[src/rtl/switch_led_pkg.sv]
// switch_led_pkg: mode encodings and counter width helper shared by the switch/LED slice
package switch_led_pkg;
  localparam logic [1:0] MODE_PASS   = 2'd0;
  localparam logic [1:0] MODE_TOGGLE = 2'd1;
  localparam logic [1:0] MODE_BLINK  = 2'd2;
  localparam logic [1:0] MODE_INVERT = 2'd3;
  function automatic int cnt_w(input int n);
    return (n > 1) ? $clog2(n) : 1;
  endfunction
endpackage

[src/rtl/sw_debounce.sv]
// sw_debounce: one switch channel - synchroniser, debounce counter, clean level and rise pulse
module sw_debounce
  import switch_led_pkg::*;
#(
  parameter int SYNC_STAGES = 2,
  parameter int DB_CYCLES   = 1000000
) (
  input  logic clk,
  input  logic rst_n,
  input  logic sw,
  output logic clean,
  output logic rise
);
  localparam int CW = cnt_w(DB_CYCLES);
  localparam logic [CW-1:0] LAST = CW'(DB_CYCLES - 1);
  logic [SYNC_STAGES-1:0] sy;
  logic [CW-1:0] cnt;
  logic s;
  assign s = sy[SYNC_STAGES-1];
  // any return of s to clean before the terminal count restarts the count
  always_ff @(posedge clk or negedge rst_n)
    if (!rst_n) begin
      sy    <= '0;
      cnt   <= '0;
      clean <= 1'b0;
      rise  <= 1'b0;
    end else begin
      sy   <= {sy[SYNC_STAGES-2:0], sw};
      rise <= 1'b0;
      if (s == clean) cnt <= '0;
      else if (cnt == LAST) begin
        clean <= s;
        rise  <= s;
        cnt   <= '0;
      end else cnt <= cnt + 1'b1;
    end
endmodule

[src/rtl/switch_led_ctrl.sv]
// switch_led_ctrl: debounced switches driving LEDs in pass, toggle, blink or invert mode
module switch_led_ctrl
  import switch_led_pkg::*;
#(
  parameter int WIDTH       = 16,
  parameter int SYNC_STAGES = 2,
  parameter int DB_CYCLES   = 1000000,
  parameter int BLINK_HALF  = 25000000
) (
  input  logic             clk,
  input  logic             rst_n,
  input  logic [WIDTH-1:0] sw,
  input  logic [1:0]       mode,
  output logic [WIDTH-1:0] led,
  output logic [WIDTH-1:0] sw_clean,
  output logic [WIDTH-1:0] sw_rise
);
  localparam int BW = cnt_w(BLINK_HALF);
  localparam logic [BW-1:0] BLAST = BW'(BLINK_HALF - 1);
  logic [BW-1:0] bcnt;
  logic phase;
  logic [WIDTH-1:0] tgl, led_nxt;
  for (genvar i = 0; i < WIDTH; i++) begin : g_ch
    sw_debounce #(.SYNC_STAGES(SYNC_STAGES), .DB_CYCLES(DB_CYCLES)) u_db (
      .clk  (clk),
      .rst_n(rst_n),
      .sw   (sw[i]),
      .clean(sw_clean[i]),
      .rise (sw_rise[i])
    );
  end
  always_comb
    led_nxt = (mode == MODE_PASS)   ? sw_clean :
              (mode == MODE_TOGGLE) ? tgl :
              (mode == MODE_BLINK)  ? (sw_clean & {WIDTH{phase}}) : ~sw_clean;
  // toggle state and blink timebase run in every mode so mode changes never lose them
  always_ff @(posedge clk or negedge rst_n)
    if (!rst_n) begin
      bcnt  <= '0;
      phase <= 1'b0;
      tgl   <= '0;
      led   <= '0;
    end else begin
      bcnt  <= (bcnt == BLAST) ? '0 : bcnt + 1'b1;
      phase <= (bcnt == BLAST) ? ~phase : phase;
      tgl   <= tgl ^ sw_rise;
      led   <= led_nxt;
    end
endmodule

[config.mk]
export PLATFORM = ihp-sg13g2
export DESIGN_NAME = switch_led_ctrl
export DESIGN_NICKNAME = d
export VERILOG_FILES = /design/src/rtl/switch_led_pkg.sv /design/src/rtl/sw_debounce.sv /design/src/rtl/switch_led_ctrl.sv
export SDC_FILE = /design/constraint.sdc
export NUM_CORES = 1
export LEC_CHECK = 0
export BUFFER_PORTS_ARGS = -buffer_cell sg13g2_buf_4
export CORE_UTILIZATION = 65
export DETAILED_ROUTE_END_ITERATION = 7
export PLACE_DENSITY = 0.9
export SKIP_LAST_GASP = 1
export SLEW_MARGIN = 20
export SYNTH_ARGS = -nofsm -noshare
export SYNTH_HDL_FRONTEND = slang
export SYNTH_HIERARCHICAL = 1
export SYNTH_SLANG_ARGS = --single-unit
[constraint.sdc]
create_clock -name clk -period 3.4 [get_ports clk]
set_input_delay 0.34 -clock clk [delete_from_list [all_inputs] [get_ports clk]]
set_output_delay 0.34 -clock clk [all_outputs]
set_load 0.05 [all_outputs]
==> results.txt, run 1 <==
----------------------------------------------------
[Worst setup path]
  Required time of the worst setup path ... 3.60 ns
  Family with the most delay on the worst path ... simple AND/OR/NAND/NOR gates
  Cell with the largest stage delay on the worst path ... nor4_1
  Max incr delay on CP ... 0.50 ns
  Cell-by-cell trace of the critical path ... and4_1 > nand3_1 > nor4_1 > buf_1 > xor2_1
  Worst path bufs/invs ... 1
  Crit-path max FO ... 7
  Data arrival time of the critical path ... 1.84 ns
  Crit Path Category ... flop to flop
  Category of the worst setup path capture point ... flop
  Crit start category ... flop

[Clock network]
  Post-CTS Setup Repair Bufs ... 0
  Sinks on the clock net ... 442
  Root Buffer ... buf_8
  H-Tree Level Count ... 3
  Worst-skew pair later-pin latency ... 0.34 ns
  TritonCTS clock tree ... built
  Maximum count of clock buffers along a single path ... 3
  Clock edge transition at the registers on the reported setup and hold paths ... roughly 0.030 ns
  Number of resized instances in the post-cts repair step ... 0
  Clock buffers created by TritonCTS ... 65
  Post-CTS Hold Buffers ... 0

[Synthesis]
  Warnings, synthesis ... 19
  Distinct cells, synth ... 32
  Sequential fraction of the synthesis area ... 56.6%
  Post-Syn Nets ... 2,073
  Cell count after synthesis ... 2,053
  Flop and latch count out of synthesis ... 442
  Commonest register cell after synthesis ... dfrbpq_1
  Post-Synthesis Mean Instance Area ... 18.7 sq um
  Area of the mapped netlist ... 38,300 sq um

[Floorplan]
  Vert. Die Dim ... 278 microns
  Area enclosed by the die boundary ... 77,100 sq um
  FP Rows ... 63
  Initial standard-cell utilization of the core ... about 66%
  Die X ... 278 microns
  Area of the core ... 57,700 sq um
  Tap cells ... 0
  Top-level port count ... 68

[Routing]
  Detailed-route wire length per cell ... 27.0 microns
  Final ANT Viol Nets ... 0
  Number of remaining DRC errors ... 0
  Mean number of vias per cell ... roughly 7
  First-pass iteration count of the detailed router ... 5
  Number of vias in the routed layout ... 15,700
  Total Routed Length ... 60,600 microns
  Number of DRC markers after the initial detailed-route iteration ... about 1,100

[STA]
  Fin Clk Skew ... around 0.012 ns
  Hold slack ... 0.0898 ns
  Max Fclk ... 611 MHz
  Slew at the pin closest to its max-slew limit ... 0.558 ns
  Max-slew violation total from the final report ... 0
  Final worst path period share ... 48.2%
  Final-layout setup total negative slack ... 0 ns
  RSZ-0062 raised after global routing ... no
  Final critical-path required period ... between 1.5 and 2 ns
  Setup slack after layout ... 1.76 ns
  # setup viols final ... 0
  Number of max-fanout violations in the final report ... 0
  Hold Vio Cnt, Final ... 0
  Relative slew margins ... 77.7%

[Power and ir drop]
  Worst supply voltage drop on vdd ... 0.00423 V
  LEAKAGE ... about 1.3 uW
  PwrDens ... 270 nW/um^2

[Hold path]
  HP Class ... input pin to flop

[GRT]
  Global routing usage summed across all routing layers ... 10.2%
  First-pass GRT wire length ... slightly below 100,000 microns
  Metal3 track utilization from global routing ... between 10 and 15%
  GR Layer Usage Metal4 ... 0.413%
  Metal2 demand-to-capacity share in global routing ... 28.5%
  Grt total ovfl ... 0
  Most congested layer reported by global routing ... Metal2
  Number of global-route vias before repair ... 15,100
  Pin count of the biggest net entering global routing ... 9
  Antenna violations before repair ... 0

[Job]
  Maximum capacitance violations ... 0

[Final layout]
  Diode insertion count for antenna repair ... 0
  Non-Filler Instances ... 2,244
  Fraction of final layout cells with drive strength greater than 1 ... about 7.8%
  Utilization after layout ... roughly three quarters
  Commonest cells after routing, fill and taps aside ... dfrbpq_1, nor2_1, xnor2_1
  Leading cell type in the layout, fill and taps excluded ... dfrbpq_1
  # nets final ... 2,265
  Layout area overhead ... 10.7%

[Status]
  Run status ... finished, final reports clean

[Placed design]
  Routability cong. ... 0.463
  Placed insts ... 2,178
  Detailed placer's ending HPWL ... between 40,000 and 50,000 microns
  Worst slack at placement ... 1.70 ns
  Port Buffer Count ... 67

----------------------------------------------------
-- through the flow --
| step | total power, uW | instance area (sq um) |
|---|---|---|
| after global routing | 11700 | 42400 |
| after global placement | 7440 | 39600 |
| final | 11400 | 42400 |
| after CTS | 11500 | 42400 |
| after detailed placement | 7460 | 39600 |
| after floorplan | 7310 | 38300 |
-- cells in the mapped netlist (2+ instances only) --
cell type  count  area, sq um
nand3_1       71          644
nand2_1       75          544
a21o_1        16          203
nor2b_1       16          145
mux2_1        16          290
and3_1        17          216
or3_1         17          216
dfrbpq_1     442        21700
buf_2         17          154
nand3b_1      34          432
buf_4          3         43.5
nor4_2        17          370
or3_2          5         72.6
xor2_1       100         1450
a21oi_1       87          789
o21ai_1      105          953
xnor2_1      188         2730
or2_1         32          290
inv_1         99          539
nand4_1      135         1470
or4_1         33          479
nand2b_1       2         18.1
nor3_1        50          454
nor4_1        36          392
buf_1         24          174
and2_1        52          472
and4_1        35          508
nor2_1       310         2250
or4_2         16          261
-- state kept, by name (all words and copies together) (netlist names) --
| name | flops |
|---|---|
| bcnt | 25 |
| g_ch.u_db/clean | 16 |
| g_ch.u_db/cnt | 320 |
| g_ch.u_db/rise | 16 |
| g_ch.u_db/sy | 32 |
| led | 16 |
| phase | 1 |
| tgl | 16 |
-- kinds of logic (layout without fill, tap and decap cells) --
kind of cell,count (synthesis),count (layout),synth area share (%)
AO/OA/AOI/OAI,209,209,5.12
XOR/XNOR,288,288,10.9
buffers and inverters,144,335,2.50
flip-flops,442,442,56.6
multiplexers,16,16,0.758
AND/OR/NAND/NOR,954,954,24.2
-- cell type report --
cell class | count | area (sq um)
clock buffer | 66 | 2800
fill | 2225 | 15300
inverter | 99 | 539
multi-input combinational | 1467 | 15700
sequential | 442 | 21700
timing repair buffer | 170 | 1720
-- where the power goes --
group          total [uW]  switching [uW]  internal (uW)
Sequential           7160            51.1           7110
Clock                4030            1410           2610
Combinational         247             168           78.0
Total               11400            1630           9800
-- layer usage --
| metal | wire [microns] | up-vias |
|---|---|---|
| Metal2 | 34900 | 7261 |
| Metal5 | 20 | - |
| Metal4 | 2760 | 3 |
| Metal3 | 23000 | 510 |
| Metal1 | - | 7886 |
-- path summary, 6_finish.rpt --
kind | startpoint | endpoint | slack, ns | depth (start not counted)
max reg2reg | bcnt[0]$_DFF_PN0_ | phase$_DFFE_PN0P_ | 1.76 | 5
min | sw[7] | g_ch[7].u_db/sy[0]$_DFF_PN0_ | 0.09 | 1
min reg2reg | g_ch[13].u_db/sy[0]$_DFF_PN0_ | g_ch[13].u_db/sy[1]$_DFF_PN0_ | 0.19 | 0
max in group asynchronous | rst_n | g_ch[1].u_db/cnt[18]$_DFF_PN0_ | 2.07 | 6
min in group asynchronous | rst_n | g_ch[11].u_db/cnt[14]$_DFF_PN0_ | 0.37 | 2
max | bcnt[0]$_DFF_PN0_ | phase$_DFFE_PN0P_ | 1.76 | 5
Power figures use the tool's default switching activity.
==> inputs of run 2 (changes only) <==
--- a/config.mk
+++ b/config.mk
@@ -5,10 +5,11 @@
 export SDC_FILE = /design/constraint.sdc
 export NUM_CORES = 1
 export LEC_CHECK = 0
+export ABC_AREA = 1
 export BUFFER_PORTS_ARGS = -buffer_cell sg13g2_buf_4
-export CORE_UTILIZATION = 65
+export CORE_UTILIZATION = 60
 export DETAILED_ROUTE_END_ITERATION = 7
-export PLACE_DENSITY = 0.9
+export PLACE_DENSITY = 0.84
 export SKIP_LAST_GASP = 1
 export SLEW_MARGIN = 20
 export SYNTH_ARGS = -nofsm -noshare
==> constraint.sdc (replaced) <==
create_clock -name clk -period 1.51 [get_ports clk]
set_input_delay 0.151 -clock clk [delete_from_list [all_inputs] [get_ports clk]]
set_output_delay 0.151 -clock clk [all_outputs]
set_load 0.05 [all_outputs]
==> run 2 against run 1 <==
  * The run now ends with setup timing unresolved
  * Core utilization grew 1.1 points
  * Flip-flop and latch count is the same
  * Synthesized cell count shrank 0.15%
  * Non-clock buffer count grew 337
  * Total power grew 130%
  * Clock power grew 130%
  * Register-to-register slack lost 2.0 ns
  * Sequential power grew 120%
  * Synthesized area shrank 7.9%
  * Global-route usage shrank 0.64 points
  * Critical endpoint is now g_ch[14].u_db/cnt[3]$_DFF_PN0_
  * Largest cell class unchanged
==> results.txt, run 2 <==
----------------------------------------------------
[Synthesis]
  Cell count after synthesis ... 2,050 (-0.15%)
  Post-Synthesis Mean Instance Area ... 17.2 sq um (-7.8%)
  Post-Syn Nets ... 2,070 (-0.14%)
  Most numerous cell types in the synthesized netlist ... dfrbpq_1, nor2_1, inv_1
  Flop and latch count out of synthesis ... 442 (unchanged)
  Warnings, synthesis ... 19 (unchanged)
  Post-synth top area share ... 61.4% (+4.8 points)
  Dominant cell type by area after synthesis ... dfrbpq_1
  Area of the mapped netlist ... 35,300 sq um (-7.9%)
  Commonest register cell after synthesis ... dfrbpq_1
  Distinct cells, synth ... 24 (-25%)
  Most frequent cell after synthesis ... dfrbpq_1
  Most area-consuming cells after synthesis ... dfrbpq_1, nor2_1, nor3_1
  Sequential fraction of the synthesis area ... 61.4% (+4.8 points)

[Placed design]
  Routability cong. ... 0.504 (+8.7%)
  Port Buffer Count ... 67 (unchanged)
  Worst slack at placement ... -0.0815 ns (-1.78 ns)
  Detailed placer's ending HPWL ... 40,000 microns (-6.9%)

[Floorplan]
  Die X ... 277 microns (about the same)
  Area of the core ... 57,600 sq um (-0.20%)
  Vert. Die Dim ... 277 microns (about the same)
  Area enclosed by the die boundary ... 77,000 sq um (-0.19%)
  Tap cells ... 0 (unchanged)
  Top-level port count ... 68 (unchanged)
  FP Rows ... 63 (unchanged)
  Initial standard-cell utilization of the core ... 61.2% (-5.1 points)

[Clock network]
  Clock buffers created by TritonCTS ... 65 (unchanged)
  Sinks on the clock net ... 442 (unchanged)
  Root Buffer ... buf_8
  Clock edge transition at the registers on the reported setup and hold paths ... 0.03 ns (about the same)
  Maximum count of clock buffers along a single path ... 3 (unchanged)
  H-Tree Level Count ... 3 (unchanged)
  Worst-skew pair later-pin latency ... 0.34 ns (about the same)
  TritonCTS clock tree ... built

[Job]
  Maximum capacitance violations ... 0 (unchanged)

[Worst setup path]
  Required time of the worst setup path ... 1.71 ns (-1.89 ns)
  Stages on the worst setup path ... 20 (+15)
  Cell with the largest stage delay on the worst path ... dfrbpq_2
  Reg2Reg Setup Slack ... -0.23 ns (-1.99 ns)
  Start point of the critical path ... g_ch[14].u_db/cnt[1]$_DFF_PN0_
  Worst path bufs/invs ... 16 (+15)
  Data arrival time of the critical path ... 1.94 ns (+0.10 ns)
  Crit start category ... flop
  Max incr delay on CP ... 0.19 ns (-0.31 ns)
  End of the worst register-to-register path ... g_ch[14].u_db/cnt[3]$_DFF_PN0_
  Most frequent CP cell ... buf_1
  Category of the worst setup path capture point ... flop
  Crit path to ... g_ch[14].u_db/cnt[3]$_DFF_PN0_
  Crit-path max FO ... 2 (-5)
  Cell-by-cell trace of the critical path ... nand2_2 > buf_1 > buf_1 > buf_1 > buf_1 > buf_1 > buf_1 > buf_1 > buf_1 > buf_1 > buf_1 > buf_1 > buf_1 > buf_1 > buf_1 > buf_1 > buf_1 > nor2_1 > nor2_1 > nor3_1
  Crit Path Category ... flop to flop
  Number of cell instances on the worst register-to-register path ... 20 (+15)
  Family with the most delay on the worst path ... buffers and inverters
  Worst reg2reg startpoint ... g_ch[14].u_db/cnt[1]$_DFF_PN0_

[Routing]
  First-pass iteration count of the detailed router ... 4 (-1)
  Total Routed Length ... 59,900 microns (-1.2%)
  Final ANT Viol Nets ... 0 (unchanged)
  Mean number of vias per cell ... 6.08 (-13%)
  Number of DRC markers after the initial detailed-route iteration ... 1,030 (-5.5%)
  Number of vias in the routed layout ... 15,800 (+1.0%)
  Number of remaining DRC errors ... 0 (unchanged)
  Detailed-route wire length per cell ... 23.0 microns (-15%)

[STA]
  Final critical-path required period ... 1.74 ns (+0.103 ns)
  RSZ-0062 raised after global routing ... yes
  Number of max-fanout violations in the final report ... 0 (unchanged)
  Final worst path period share ... 115% (+67 points)
  Hold Vio Cnt, Final ... 0 (unchanged)
  # setup viols final ... 55 (+55)
  Max Fclk ... 574 MHz (-5.9%)
  Max-slew violation total from the final report ... 0 (unchanged)
  Hold slack ... 0.159 ns (+0.0688 ns)
  Slew at the pin closest to its max-slew limit ... 0.361 ns (-0.197 ns)
  Relative slew margins ... 85.6% (+7.9 points)
  Fin Clk Skew ... 0.00753 ns (-0.00434 ns)
  Setup slack after layout ... -0.231 ns (-1.99 ns)

[Final layout]
  Commonest cells after routing, fill and taps aside ... dfrbpq_1, buf_1, nor2_1
  Number of flip-flops under the largest register name ... 320 (unchanged)
  Fraction of final layout cells with drive strength greater than 1 ... 17.6% (+9.8 points)
  Largest registers ... g_ch.u_db/cnt x320, g_ch.u_db/sy x32, bcnt x25
  Layout area overhead ... 21.7%
  Utilization after layout ... 74.5% (+1.1 points)
  Layout fillers ... 2,223 (-0.090%)
  Area of the multi-input gates ... 12,100 sq um (-23%)
  FF/Latch Area ... 21,700 sq um (+0.37%)
  Diode insertion count for antenna repair ... 0 (unchanged)
  Register with the highest flop count ... g_ch.u_db/cnt
  Leading cell type in the layout, fill and taps excluded ... dfrbpq_1
  # nets final ... 2,624 (+16%)

[GRT]
  Antenna violations before repair ... 0 (unchanged)
  Pin count of the biggest net entering global routing ... 9 (unchanged)
  Global routing usage summed across all routing layers ... 9.57% (-0.64 points)
  First-pass GRT wire length ... 93,200 microns (-5.4%)
  Number of global-route vias before repair ... 15,200 (+0.38%)
  Grt total ovfl ... 0 (unchanged)

[Power and ir drop]
  Design Power ... 25,800 uW (+130%)
  PwrDens ... 601 nW/um^2 (+120%)
  Worst supply voltage drop on vdd ... 0.0137 V (+220%)
  LEAKAGE ... 1.24 uW (-1.3%)

[Status]
  Run status ... finished, violations left
  Violations in the final reports ... setup timing

[Hold path]
  HP Class ... input pin to asynchronous set/reset pin

----------------------------------------------------
-- run 2: cell types whose count changed after synthesis, moves of 67 or more --
cell     delta
a21oi_1    -84
inv_1     +220
nand2_1    +95
nand4_1    -99
nor3_1    +235
nor3_2     +67
o21ai_1    -70
xnor2_1   -182
-- run 2: layout make-up --
type / count / share of cell area (%)
Clock buffer: 66 / 6.52
Inverter: 320 / 4.20
Multi-Input combinational cell: 1268 / 28.1
Sequential cell: 442 / 50.6
Timing Repair Buffer: 507 / 10.5
-- run 2: logic make-up (layout without fill, tap and decap cells) --
kind of cell,Yosys count,count (layout),synth area share [%]
simple gates,1172,1172,30.0
compound gates,54,54,1.47
flops,442,442,61.4
xor+xnor,42,42,1.73
buf+inv,340,893,5.36
-- run 2: routing by layer --
layer   up-vias  wire [microns]  track usage (%)
Metal1     8115               -                -
Metal2     7223           34600             25.9
Metal3      482           22700             13.4
Metal4        2            2530            0.235
Metal5        -               7                0
-- run 2: stage by stage --
stage               cells  area [sq um]  TNS (ns)
floorplan            2050         35300     -1.29
global placement     2328         37900         0
detailed placement   2328         37900    -0.852
CTS                  2505         41700    -0.651
global route         2603         42900    -14.83
finish               2603         42900     -3.97
-- run 2: power by group --
part	total [uW]	switching [uW]	internal [uW]
registers	16100	56.6	16000
logic	640	421	218
clock network	9100	3220	5880
total	25800	3700	22100
-- run 2: timing repair --
action,CTS,global route
hold endpoints to repair,16,0
setup buffers,95,130
setup endpoints to repair,40,112
hold buffers,16,0
pin swaps,29,68
gates resized for setup,22,137
-- run 2: how the worst min path moves through the flow --
stage | start | end | slack (ns) | cells past startpoint
6_report | rst_n | tgl[4]$_DFF_PN0_ | 0.16 | 2
3_5_place_dp | g_ch[13].u_db/sy[0]$_DFF_PN0_ | g_ch[13].u_db/sy[1]$_DFF_PN0_ | 0.18 | 0
5_1_grt | rst_n | tgl[4]$_DFF_PN0_ | 0.14 | 2
4_1_cts | rst_n | tgl[4]$_DFF_PN0_ | 0.13 | 2
3_3_place_gp | g_ch[5].u_db/sy[0]$_DFF_PN0_ | g_ch[5].u_db/sy[1]$_DFF_PN0_ | 0.18 | 0
2_1_floorplan | sw[0] | g_ch[0].u_db/sy[0]$_DFF_PN0_ | 0.18 | 0
==> inputs of run 3 (changes only) <==
--- a/config.mk
+++ b/config.mk
@@ -9,6 +9,7 @@
 export BUFFER_PORTS_ARGS = -buffer_cell sg13g2_buf_4
 export CORE_UTILIZATION = 60
 export DETAILED_ROUTE_END_ITERATION = 7
+export MAX_ROUTING_LAYER = Metal4
 export PLACE_DENSITY = 0.84
 export SKIP_LAST_GASP = 1
 export SLEW_MARGIN = 20
==> run 3 against run 2 <==
  * Worst setup slack worse by 0.018 ns
  * Sequential share of layout area hardly changed
  * Final cell count stayed put
  * Global-route usage is 3.7 points higher
  * The flow still finishes with violations (setup timing)
  * Register-to-register slack worse by 0.02 ns
  * Combinational power hardly changed
  * Non-clock buffer count stayed put
==> results.txt, run 3 (synthesis gave the netlist of run 2 again) <==
----------------------------------------------------
[STA]
  # setup viols final ... 55 (unchanged)
  RSZ-0062 raised after global routing ... yes
  Slew at the pin closest to its max-slew limit ... 0.369 ns (+0.00811 ns)
  Max-slew violation total from the final report ... 0 (unchanged)
  Fin Clk Skew ... 0.00978 ns (+0.00225 ns)
  Final worst path period share ... 116% (+1.2 points)
  Final critical-path required period ... 1.76 ns (+0.0176 ns)
  Hold Vio Cnt, Final ... 0 (unchanged)
  Setup slack after layout ... -0.248 ns (-0.0176 ns)
  Relative slew margins ... 85.3% (-0.32 points)
  Hold slack ... 0.158 ns (-0.000190 ns)
  Max Fclk ... 569 MHz (-1.0%)
  Number of max-fanout violations in the final report ... 0 (unchanged)

[Floorplan]
  FP Rows ... 63 (unchanged)
  Area enclosed by the die boundary ... 77,000 sq um (unchanged)
  Vert. Die Dim ... 277 microns (unchanged)
  Top-level port count ... 68 (unchanged)
  Tap cells ... 0 (unchanged)
  Area of the core ... 57,600 sq um (unchanged)
  Initial standard-cell utilization of the core ... 61.2% (unchanged)
  Die X ... 277 microns (unchanged)

[Routing]
  Number of DRC markers after the initial detailed-route iteration ... 917 (-11%)
  Detailed-route wire length per cell ... 23.1 microns (+0.19%)
  Wire length the detailed router placed on Metal2 ... 34,600 microns (-0.16%)
  Total Routed Length ... 60,000 microns (+0.19%)
  Number of remaining DRC errors ... 0 (unchanged)
  Number of vias in the routed layout ... 15,800 (+0.070%)
  First-pass iteration count of the detailed router ... 5 (+1)
  Final ANT Viol Nets ... 0 (unchanged)
  Metal3 layer wire length in the routed design ... 22,700 microns (about the same)
  Mean number of vias per cell ... 6.08 (about the same)
  Routed Metal4 length ... 2710 microns (+6.8%)

[Power and ir drop]
  Worst supply voltage drop on vdd ... 0.0136 V (-0.72%)
  PwrDens ... 600 nW/um^2 (-0.14%)
  Combinational fraction of design power ... 2.5% (about the same)
  Power dissipated by switching net loads ... 3680 uW (-0.54%)
  LEAKAGE ... 1.24 uW (about the same)
  Design internal power ... 22,100 uW (about the same)
  Part of the total power dissipated in sequential elements ... 62.3% (about the same)
  Power share of the clock group ... 35.2% (about the same)
  Switching share of power ... 14.3% (-0.067 points)

[GRT]
  Global routing usage summed across all routing layers ... 13.2% (+3.7 points)
  Pin count of the biggest net entering global routing ... 9 (unchanged)
  Grt total ovfl ... 0 (unchanged)
  First-pass GRT wire length ... 93,600 microns (+0.42%)
  Antenna violations before repair ... 0 (unchanged)
  Number of global-route vias before repair ... 15,300 (+0.53%)

[Worst setup path]
  Category of the worst setup path capture point ... flop
  Data arrival time of the critical path ... 1.95 ns (about the same)
  Crit-path max FO ... 2 (unchanged)
  Number of cell instances on the worst register-to-register path ... 20 (unchanged)
  Required time of the worst setup path ... 1.71 ns (about the same)
  Reg2Reg Setup Slack ... -0.25 ns (-0.02 ns)
  Crit start category ... flop
  Crit Path Category ... flop to flop
  End of the worst register-to-register path ... g_ch[14].u_db/cnt[3]$_DFF_PN0_
  Worst reg2reg startpoint ... g_ch[14].u_db/cnt[1]$_DFF_PN0_

[Final layout]
  Leading cell type in the layout, fill and taps excluded ... dfrbpq_1
  Area of all placed cells without fillers ... 42,900 sq um (about the same)
  Layout area overhead ... 21.8% (about the same)
  Largest registers ... g_ch.u_db/cnt x320, g_ch.u_db/sy x32, bcnt x25
  Register with the highest flop count ... g_ch.u_db/cnt
  Fraction of final layout cells with drive strength greater than 1 ... 17.7% (+0.077 points)
  Number of flip-flops under the largest register name ... 320 (unchanged)
  # nets final ... 2,624 (unchanged)
  Diode insertion count for antenna repair ... 0 (unchanged)
  Layout fillers ... 2,215 (-0.36%)
  Commonest cells after routing, fill and taps aside ... dfrbpq_1, buf_1, nor2_1

[Clock network]
  Clock edge transition at the registers on the reported setup and hold paths ... 0.03 ns (about the same)
  TritonCTS clock tree ... built
  Worst-skew pair later-pin latency ... 0.34 ns (about the same)
  H-Tree Level Count ... 3 (unchanged)
  Clock buffers created by TritonCTS ... 65 (unchanged)
  Root Buffer ... buf_8
  Maximum count of clock buffers along a single path ... 3 (unchanged)
  Sinks on the clock net ... 442 (unchanged)

[Status]
  Run status ... finished, violations left
  Violations in the final reports ... setup timing

[Job]
  Maximum capacitance violations ... 0 (unchanged)

[Placed design]
  Post-place instance area ... 37,900 sq um (unchanged)
  Port Buffer Count ... 67 (unchanged)
  Detailed placer's ending HPWL ... 40,000 microns (unchanged)
  Routability cong. ... 0.627 (+24%)

[Hold path]
  HP Class ... input pin to asynchronous set/reset pin

----------------------------------------------------
## run 3: changes by cell type in the layout (fill, tap and decap cells not counted)
cell and change:
buf_2 -1, buf_8 +1, nor2_1 -1, nor2_2 +1, nor3_1 -1, nor3_2 +1
## run 3: power by group through the flow
stage          Sequential (uW)  Combinational (uW)  Clock, uW
2_1_floorplan            16200                 168          0
3_3_place_gp             16100                 526          0
3_5_place_dp             16200                 547          0
4_1_cts                  16000                 585       9140
5_1_grt                  16100                 703       9560
6_report                 16100                 639       9080
## run 3: cell type report
cell class	instances	area [sq um]	share of cell area [%]
clock buffers	66	2800	6.51
flip-flops and latches	442	21700	50.6
multi-input cells	1268	12100	28.1
inverters	320	1800	4.20
repair buffers	507	4530	10.5
## run 3: layer usage
| layer | vias to the layer above | GRT usage [%] | share of wire (%) |
|---|---|---|---|
| Metal1 | 8114 | - | - |
| Metal2 | 7228 | 25.9 | 58 |
| Metal3 | 491 | 13.4 | 38 |
| Metal4 | 0 | 0.235 | 4.5 |
| Metal5 | - | - | 0 |
## run 3: worst max-delay path: stages (launching register included)
cell,delay [ns]
dfrbpq_2,0.19
nand2_2,0.06
buf_1,0.09
buf_1,0.08
buf_1,0.08
buf_1,0.07
buf_1,0.08
buf_1,0.08
buf_1,0.06
buf_1,0.06
buf_1,0.07
buf_1,0.07
buf_1,0.07
buf_1,0.07
buf_1,0.07
buf_1,0.06
buf_1,0.06
buf_1,0.08
nor2_1,0.09
nor2_1,0.05
nor3_1,0.09
## run 3: worst max path at each step
| stage | startpoint | to | cells past startpoint |
|---|---|---|---|
| global placement | g_ch[2].u_db/cnt[0]$_DFF_PN0_ | g_ch[2].u_db/cnt[19]$_DFF_PN0_ | 11 |
| global route | g_ch[14].u_db/cnt[1]$_DFF_PN0_ | g_ch[14].u_db/cnt[3]$_DFF_PN0_ | 20 |
| CTS | g_ch[1].u_db/cnt[1]$_DFF_PN0_ | g_ch[1].u_db/cnt[17]$_DFF_PN0_ | 12 |
| finish | g_ch[14].u_db/cnt[1]$_DFF_PN0_ | g_ch[14].u_db/cnt[3]$_DFF_PN0_ | 20 |
| detailed placement | g_ch[14].u_db/cnt[1]$_DFF_PN0_ | g_ch[14].u_db/cnt[19]$_DFF_PN0_ | 11 |
| floorplan | bcnt[1]$_DFF_PN0_ | bcnt[24]$_DFF_PN0_ | 11 |
## run 3: per-stage QoR
stage               total power, uW  std cells  util, %  setup TNS [ns]  setup WS (ns)
floorplan                     16400       2050        -           -1.29         -0.174
global placement              16700       2328     65.8               0        0.00815
detailed placement            16700       2328     65.8          -0.852        -0.0815
CTS                           25800       2505     72.4          -0.651        -0.0664
global route                  26300       2603     74.5          -14.90         -0.365
finish                        25800       2603     74.5           -4.10         -0.248
## run 3: timing repair
| item | 4_1_cts | 5_1_grt |
|---|---|---|
| setup buffers | 95 | 129 |
| gates cloned | 0 | 0 |
| resized for setup | 22 | 140 |
| endpoints found under the hold margin | 16 | 0 |
| endpoints found under the setup margin | 40 | 112 |
| hold buffers | 16 | 0 |
| pin swaps | 29 | 69 |
